===== src/rtl/mc_mi_sram.sv =====
// Burst responder for the cache core's mi_* protocol against a single-port
// synchronous memory with one-cycle read latency and a memory-side stall.
module mc_mi_sram #(
  parameter int ADDR_WIDTH     = 24,
  parameter int MEM_ADDR_WIDTH = 16
) (
  input  logic                      clk,
  input  logic                      rst_n,
  input  logic [ADDR_WIDTH-1:0]     mi_addr,
  input  logic [6:0]                mi_len,
  input  logic                      mi_rw,
  input  logic                      mi_valid,
  output logic                      mi_ready,
  input  logic [31:0]               mi_wdata,
  output logic                      mi_wack,
  output logic                      mi_wlast,
  output logic [31:0]               mi_rdata,
  output logic                      mi_rstb,
  output logic                      mi_rlast,
  output logic [MEM_ADDR_WIDTH-1:0] mem_addr,
  output logic [31:0]               mem_wdata,
  output logic                      mem_we,
  output logic                      mem_re,
  input  logic [31:0]               mem_rdata,
  input  logic                      mem_stall
);

  typedef enum logic [1:0] {
    ST_IDLE  = 2'd0,
    ST_WRITE = 2'd1,
    ST_READ  = 2'd2
  } state_e;

  state_e                state_q, state_d;
  logic [ADDR_WIDTH-1:0] base_q, base_d;
  logic [6:0]            cnt_q, cnt_d;
  logic [6:0]            len_q, len_d;
  logic                  rd_pend_q, rd_pend_d;
  logic                  rd_last_pend_q, rd_last_pend_d;

  logic [ADDR_WIDTH-1:0] addr_sum_s;
  logic                  is_last_s;
  logic                  unused_addr_s;

  // Sum is formed at full address width so bursts wrap at the top of memory.
  assign addr_sum_s    = base_q + ADDR_WIDTH'(cnt_q);
  assign is_last_s     = (cnt_q == len_q);
  assign unused_addr_s = ^addr_sum_s;

  assign mem_addr  = addr_sum_s[MEM_ADDR_WIDTH-1:0];
  assign mem_wdata = mi_wdata;
  assign mi_rdata  = mem_rdata;
  assign mi_rstb   = rd_pend_q;
  assign mi_rlast  = rd_pend_q & rd_last_pend_q;
  assign mi_ready  = (state_q == ST_IDLE) & ~rd_pend_q;

  // Next-state, counter and strobe decode.
  always_comb begin
    state_d        = state_q;
    base_d         = base_q;
    cnt_d          = cnt_q;
    len_d          = len_q;
    rd_pend_d      = 1'b0;
    rd_last_pend_d = 1'b0;
    mi_wack        = 1'b0;
    mi_wlast       = 1'b0;
    mem_we         = 1'b0;
    mem_re         = 1'b0;

    case (state_q)
      ST_IDLE: begin
        if (mi_valid && mi_ready) begin
          base_d  = mi_addr;
          len_d   = mi_len;
          cnt_d   = 7'd0;
          state_d = mi_rw ? ST_READ : ST_WRITE;
        end else begin
          state_d = ST_IDLE;
        end
      end
      ST_WRITE: begin
        if (!mem_stall) begin
          mi_wack  = 1'b1;
          mem_we   = 1'b1;
          mi_wlast = is_last_s;
          cnt_d    = cnt_q + 7'd1;
          if (is_last_s) begin
            state_d = ST_IDLE;
          end else begin
            state_d = ST_WRITE;
          end
        end else begin
          cnt_d = cnt_q;
        end
      end
      ST_READ: begin
        // The strobe for an issued word appears one cycle later, with the data.
        if (!mem_stall) begin
          mem_re         = 1'b1;
          rd_pend_d      = 1'b1;
          rd_last_pend_d = is_last_s;
          cnt_d          = cnt_q + 7'd1;
          if (is_last_s) begin
            state_d = ST_IDLE;
          end else begin
            state_d = ST_READ;
          end
        end else begin
          cnt_d = cnt_q;
        end
      end
      default: begin
        state_d = ST_IDLE;
      end
    endcase
  end

  // State and burst bookkeeping registers.
  always_ff @(posedge clk or negedge rst_n) begin
    if (!rst_n) begin
      state_q        <= ST_IDLE;
      base_q         <= '0;
      cnt_q          <= 7'd0;
      len_q          <= 7'd0;
      rd_pend_q      <= 1'b0;
      rd_last_pend_q <= 1'b0;
    end else begin
      state_q        <= state_d;
      base_q         <= base_d;
      cnt_q          <= cnt_d;
      len_q          <= len_d;
      rd_pend_q      <= rd_pend_d;
      rd_last_pend_q <= rd_last_pend_d;
    end
  end

endmodule


===== config.mk =====
export PLATFORM = ihp-sg13g2
export DESIGN_NAME = mc_mi_sram
export DESIGN_NICKNAME = d
export VERILOG_FILES = /design/src/rtl/mc_mi_sram.sv
export SDC_FILE = /design/constraint.sdc
export NUM_CORES = 1
export LEC_CHECK = 0
export ABC_AREA = 1
export BUFFER_PORTS_ARGS = -buffer_cell sg13g2_buf_2
export CORE_ASPECT_RATIO = 2
export CORE_MARGIN = 20
export CORE_UTILIZATION = 42
export DETAILED_ROUTE_END_ITERATION = 8
export PLACE_DENSITY_LB_ADDON = 0.1
export SKIP_CTS_REPAIR_TIMING = 1
export SYNTH_ARGS = -nofsm -noshare
export SYNTH_HDL_FRONTEND = slang
export SYNTH_SLANG_ARGS = --single-unit

===== constraint.sdc =====
create_clock -name clk -period 1.4 [get_ports clk]
set_input_delay 0.07 -clock clk [delete_from_list [all_inputs] [get_ports clk]]
set_output_delay 0.07 -clock clk [all_outputs]
set_load 0.03 [all_outputs]

==> impl_metrics.toml, run 1 <==
[timing]
setup_viol = 9
finalClockSkew_ps = 5.050
final_hold_viol_count = 0
drv_slew = 0
fin_setup_tns_ps = -720.5
fmax_mhz = 648.1
fin_crit_sh = 1.102
maxSlewHeadroom = 0.9083
setup_ws_ps = -142.9
whs_ps = 26.98
rsz0062_at_grt = "true"
tightest_slew_ps = 230.0
final.min_clock_period_ps = 1543
drv_fanout = 0

[floorplan]
row_count = 34
n_tap_cell = 0
die_w_um = 107.3
dieHeight_um = 174.5
core_mm2 = 0.008575
die-area_mm2 = 0.01872
ios = 187
start_util = 0.4433

[global_routing]
grt_usage = 0.05667
grt_pass1_wl_mm = 10.93
grt_pass1_vias = 1649
globalRouteOverflowTotal = 0
grt_antenna_before_repair = 0
grt_max_degree = 9

[clock_network]
cts_buffer_depth = 2
clock-sinks = 34
cts.clk_slew.worst_paths_ps = 40
cts_tree = "built"
cts_buffers = 9
root_buffer = "buf_4"
htreeDepth = 3
clock_latency_ps = 220

[pwr]
pwr_density_cell_mw_per_mm2 = 1102
leakage_nw = 286.3
ir_drop_mv = 6.046
power.total_w = 0.004703

[synthesis]
avgSynthCellArea_um2 = 13.87
ys.warnings.count = 1
syn_inst = 274
ys_seq_area_frac = 0.4382
ys_seq_elements = 34
syn_nets = 374
syn_area_mm2 = 0.003801
synthDistinctLibCells = 21

[critical_path]
worstSetupPathType = "reg -> out"
max_stage_delay_ps = 190
endpoint_kind = "primary output"
worstPathArrival_ps = 1470
path_cells = "nand2_2 > o21ai_1 > nand2_2 > nand2_2 > nand3_1 > nand2_1 > nand2_2 > nand2_2 > buf_2 > nand2b_1 > xnor2_1 > buf_2"
crit_path_frequent_cell = "nand2_2"
crit_path_max_fanout = 5
worstPathRequired_ps = 1330
crit_slowest_cell = "dfrbpq_2"
start_kind = "flip-flop"

[routing]
routed_wirelength_mm = 7.258
wl_per_cell_um = 23.95
drc_errors = 0
firstDrtPassIters = 4
ant_nets = 0
vias = 1604
dr_wl_metal4_um = 228
vias_per_cell = 5.294
metal2_length_mm = 4.434
dr_wl_metal3_mm = 2.596
drt_iter0_drc = 87

[run_status]
status = "finished with violations"
violations = "negative setup slack"

[place]
port_buffers = 50
dp_hpwl_mm = 5.812
placed_area_mm2 = 0.003894
gp_congestion = 0.5033

[cells_and_area]
final_nets = 399
fillers = 543
post_route_cells_drive_above_1_share = 0.2871
finish.utilization = 0.4979
design_area_mm2 = 0.004269
syn2layout_area_growth_pct = 12.31
diodes = 0

[worst_hold_path]
hp-class = "in -> reg"

[job]
cap_violations = 0
## per-stage QoR
stage                     setup WS [ps]  cells
after floorplan                   61.41    274
after global placement            62.12    274
after detailed placement          52.06    274
after CTS                        -203.5    289
after global routing             -304.9    303
final                            -142.9    303
## cells by family (layout without fill, tap and decap cells)
logic type	after synthesis	count (layout)	share of synthesized area
AOI/OAI and AO/OA	28	28	0.06919
xor gates and xnor gates	19	19	0.07256
buffers and inverters	98	127	0.1733
DFF	34	34	0.4382
muxes	15	15	0.07160
and+or+nand+nor	80	80	0.1752
## metal layers
metal   track usage  vias to the layer above  share of wire
Metal2       0.1568                      681           0.61
Metal3      0.07291                       36           0.36
Metal4     0.005760                        0          0.031
Metal1            -                      887              -
Metal5            0                        -              0
## area by class of cell
class / count / area, um^2 / area share
repair buffers: 83 / 736.6 / 0.1725
clock inverters: 6 / 32.66 / 0.007650
flip-flops and latches: 34 / 1673 / 0.3918
inverters: 29 / 157.9 / 0.03697
clock buffers: 9 / 130.6 / 0.03060
multi-input cells: 142 / 1539 / 0.3604
## critical path: cells and delay by family (launching register included)
kind | cells | cell delay (ps)
compound gates | 1 | 150
xor+xnor | 1 | 100
buf+inv | 2 | 220
flops | 1 | 190
simple gates | 8 | 590
## registers in the layout (all words and copies together) (netlist names)
signal          cells
base_q             16
cnt_q               7
len_q               7
state_q             2
mi_rstb             1
rd_last_pend_q      1
## cell usage in the layout (no fill, tap or decap), types with 9 or more instances in the layout
master / synthesis / final
dfrbpq_1: 34 / 30
xor2_1: 9 / 9
nand2_1: 23 / 20
o21ai_1: 10 / 10
inv_1: 29 / 35
mux2_1: 15 / 15
nor2_1: 26 / 20
buf_4: 0 / 9
xnor2_1: 10 / 10
buf_2: 0 / 51
a21oi_1: 15 / 14
buf_1: 69 / 29
## cells in the mapped netlist
master	instances	area, um^2
nor3_1	3	27.22
nand2b_1	3	27.22
buf_1	69	500.8
mux2_1	15	272.2
xnor2_1	10	145.2
nand2_1	23	166.9
nand2_2	5	54.43
nor3_2	1	16.33
o21ai_1	10	90.72
a22oi_1	2	21.70
nor2b_1	7	63.50
dfrbpq_1	34	1666
inv_1	29	157.9
nand2b_2	1	14.52
nor2_1	26	188.7
nand4_1	3	32.66
nand3_1	7	63.50
xor2_1	9	130.6
a21oi_1	15	136.1
a21oi_2	1	14.52
nor4_1	1	10.89
## final timing paths
path / start / end / slack [ps] / depth (start not counted)
hold / removal: mi_addr[2] / base_q[2]$_DFFE_PN0P_ / 30 / 3
max in group asynchronous: rst_n / base_q[4]$_DFFE_PN0P_ / 940 / 3
hold reg to reg: base_q[2]$_DFFE_PN0P_ / base_q[2]$_DFFE_PN0P_ / 310 / 2
setup / recovery: base_q[0]$_DFFE_PN0P_ / mem_addr[8] / -140 / 12
min in group asynchronous: rst_n / cnt_q[6]$_DFFE_PN0P_ / 110 / 1
setup reg to reg: cnt_q[0]$_DFFE_PN0P_ / cnt_q[6]$_DFFE_PN0P_ / 150 / 11
## power breakdown
group | internal, W | total (W) | switching [W]
logic | 0.000912 | 0.00213 | 0.00121
registers | 0.00189 | 0.00209 | 0.000202
clock network | 0.000248 | 0.000488 | 0.000240
Note: power is estimated with default switching activity, not from simulation.
==> run 2: changes to the inputs <==
SKIP_CTS_REPAIR_TIMING = default   (was 1)
==> run 2 against run 1 <==
Against the previous run: the flow still finishes with violations (negative setup slack); sequential power is essentially flat; setup slack gained 78 ps; first-iteration DRC count shrank 1.1%; routed wire length grew 0.58%; combinational power grew 4%; sequential share of layout area shrank 0.80 points; global-route usage grew 0.21 points; utilization grew 1.0 points; non-clock buffer count grew 9; worst hold slack lost 1.8 ps; critical endpoint is now mem_addr[12]; largest cell class unchanged; highest routed layer unchanged.
==> impl_metrics.toml, run 2 (synthesis gave the netlist of run 1 again) <==
[place]
dp_hpwl_mm = 5.812
dpl.cell_count = 274
gp_congestion = 0.5033
pre_cts_slack_ps = 52.06
port_buffers = 50

[floorplan]
row_count = 34
start_util = 0.4433
die_w_um = 107.3
dieHeight_um = 174.5
ios = 187
n_tap_cell = 0
core_mm2 = 0.008575
die-area_mm2 = 0.01872

[critical_path]
r2r_start = "cnt_q[0]$_DFFE_PN0P_"
start_kind = "flip-flop"
worstPathArrival_ps = 1400
worstPathRequired_ps = 1330
reg2reg_slack_ps = 150
worstSetupPathType = "reg -> out"
worstReg2RegEnd = "cnt_q[6]$_DFFE_PN0P_"
r2r_cells = 11
endpoint_kind = "primary output"
crit_path_max_fanout = 6

[cells_and_area]
mostFrequentLayoutCell = "buf_2"
instances_no_fill = 312
layout_common_cells = "buf_2, buf_1, inv_1"
fillers = 547
multi_input_area_mm2 = 0.001548
final_nets = 408
largest_reg_flops = 16
finish.utilization = 0.5083
regMostFlops = "base_q"
seq_area_mm2 = 0.001673
largest_registers = "base_q: 16 flops, cnt_q: 7 flops, len_q: 7 flops"
post_route_cells_drive_above_1_share = 0.2853
syn2layout_area_growth_pct = 14.65
diodes = 0

[routing]
routed_wirelength_mm = 7.300
ant_nets = 0
firstDrtPassIters = 4
vias = 1624
metal2_length_mm = 4.514
dr_wl_metal4_um = 159
drc_errors = 0
drt_iter0_drc = 86
dr_wl_metal3_mm = 2.626
vias_per_cell = 5.205
wl_per_cell_um = 23.40

[timing]
final.min_clock_period_ps = 1465
setup_ws_ps = -65.14
whs_ps = 25.14
rsz0062_at_grt = "true"
drv_fanout = 0
tightest_slew_ps = 232.5
fmax_mhz = 682.5
setup_viol = 8
maxSlewHeadroom = 0.9073
drv_slew = 0
final_hold_viol_count = 0
finalClockSkew_ps = 4.921
fin_crit_sh = 1.047

[pwr]
pwr_density_cell_mw_per_mm2 = 1100
p_seq_frac = 0.436
leakage_nw = 280.2
netSwitchingFraction = 0.3501
power.share.clock = 0.101
pwr-share-comb = 0.464
switchingPower_w = 0.001679
ir_drop_mv = 6.028
power.total_w = 0.004796
p_int_w = 0.003116

[run_status]
violations = "negative setup slack"
status = "finished with violations"

[global_routing]
grt_pass1_wl_mm = 11.44
grt_max_degree = 9
grtUsagemetal3 = 0.07612
metal2_usage = 0.1620
grt_antenna_before_repair = 0
top_usage_layer = "Metal2"
grt_util_metal4 = 0.005760
grt_usage = 0.05874
globalRouteOverflowTotal = 0
grt_pass1_vias = 1741

[worst_hold_path]
hp-class = "in -> reg"
holdCritStartpoint = "mi_addr[2]"
worstHoldPathCells = 3
min_to = "base_q[2]$_DFFE_PN0P_"

[clock_network]
cts_tree = "built"
htreeDepth = 3
cts.clk_slew.worst_paths_ps = 40
clock-sinks = 34
cts_buffer_depth = 2
root_buffer = "buf_4"
clock_latency_ps = 220
cts_buffers = 9

[job]
cap_violations = 0
[run 2: cell count changes in the layout (fill, tap and decap cells not counted)]
cell / previous run / this run
inv_1: 35 / 34
nor2b_1: 7 / 6
buf_1: 29 / 39
inv_2: 0 / 1
buf_8: 2 / 3
a21oi_2: 2 / 3
nor2b_2: 0 / 1
a21oi_1: 14 / 13
buf_2: 51 / 49
[run 2: layer usage]
metal	up-vias	share of wire
Metal2	687	0.62
Metal5	-	0
Metal3	31	0.36
Metal1	906	-
Metal4	0	0.022
[run 2: final cells by class]
| type | count | share of cell area |
|---|---|---|
| Inverter | 29 | 0.03664 |
| Multi-Input combinational cell | 142 | 0.3551 |
| Clock buffer | 9 | 0.02998 |
| Sequential cell | 34 | 0.3838 |
| Clock inverter | 6 | 0.007494 |
| Timing Repair Buffer | 92 | 0.1869 |
[run 2: worst max-delay path by stage]
stage                          startpoint                    to  slack (ps)  cells past startpoint
floorplan               mi_rstb$_DFF_PN0_  cnt_q[6]$_DFFE_PN0P_          60                      8
global placement    base_q[0]$_DFFE_PN0P_          mem_addr[15]          60                     12
detailed placement  base_q[0]$_DFFE_PN0P_          mem_addr[15]          50                     12
CTS                  cnt_q[0]$_DFFE_PN0P_          mem_addr[15]        -120                     12
global route         cnt_q[0]$_DFFE_PN0P_          mem_addr[14]        -250                     11
finish               cnt_q[0]$_DFFE_PN0P_          mem_addr[12]         -70                     13
[run 2: timing repair]
| action | CTS | global route |
|---|---|---|
| pin swaps | 8 | 8 |
| setup endpoints to repair | 10 | 14 |
| setup buffers | 24 | 6 |
| endpoints found under the hold margin | 0 | 1 |
| resized for setup | 14 | 12 |
| hold buffers | 0 | 1 |
[run 2: power by group through the flow]
stage          combinational [W]  sequential (W)  clock, W
2_1_floorplan            0.00149         0.00205         0
3_3_place_gp             0.00197         0.00209         0
3_5_place_dp             0.00198         0.00209         0
4_1_cts                  0.00221         0.00209  0.000498
5_1_grt                  0.00246         0.00213  0.000540
6_report                 0.00222         0.00209  0.000483
[run 2: worst max-delay path: stages, from the launching register on]
cell	delay, ps
dfrbpq_2	190
nand2_2	50
o21ai_1	150
nand2_2	90
nand2_2	40
nand3_1	80
nand2_1	60
nand2_2	70
nand2_2	80
nand2b_2	80
nor2_2	70
nor2_2	40
nor2_2	70
buf_8	90
[run 2: through the flow]
step	instance area, um^2	TNS (ps)
3_3_place_gp	3894	0
5_1_grt	4358	-2080
4_1_cts	4297	-981.4
3_5_place_dp	3894	0
6_report	4358	-400.7
2_1_floorplan	3801	0
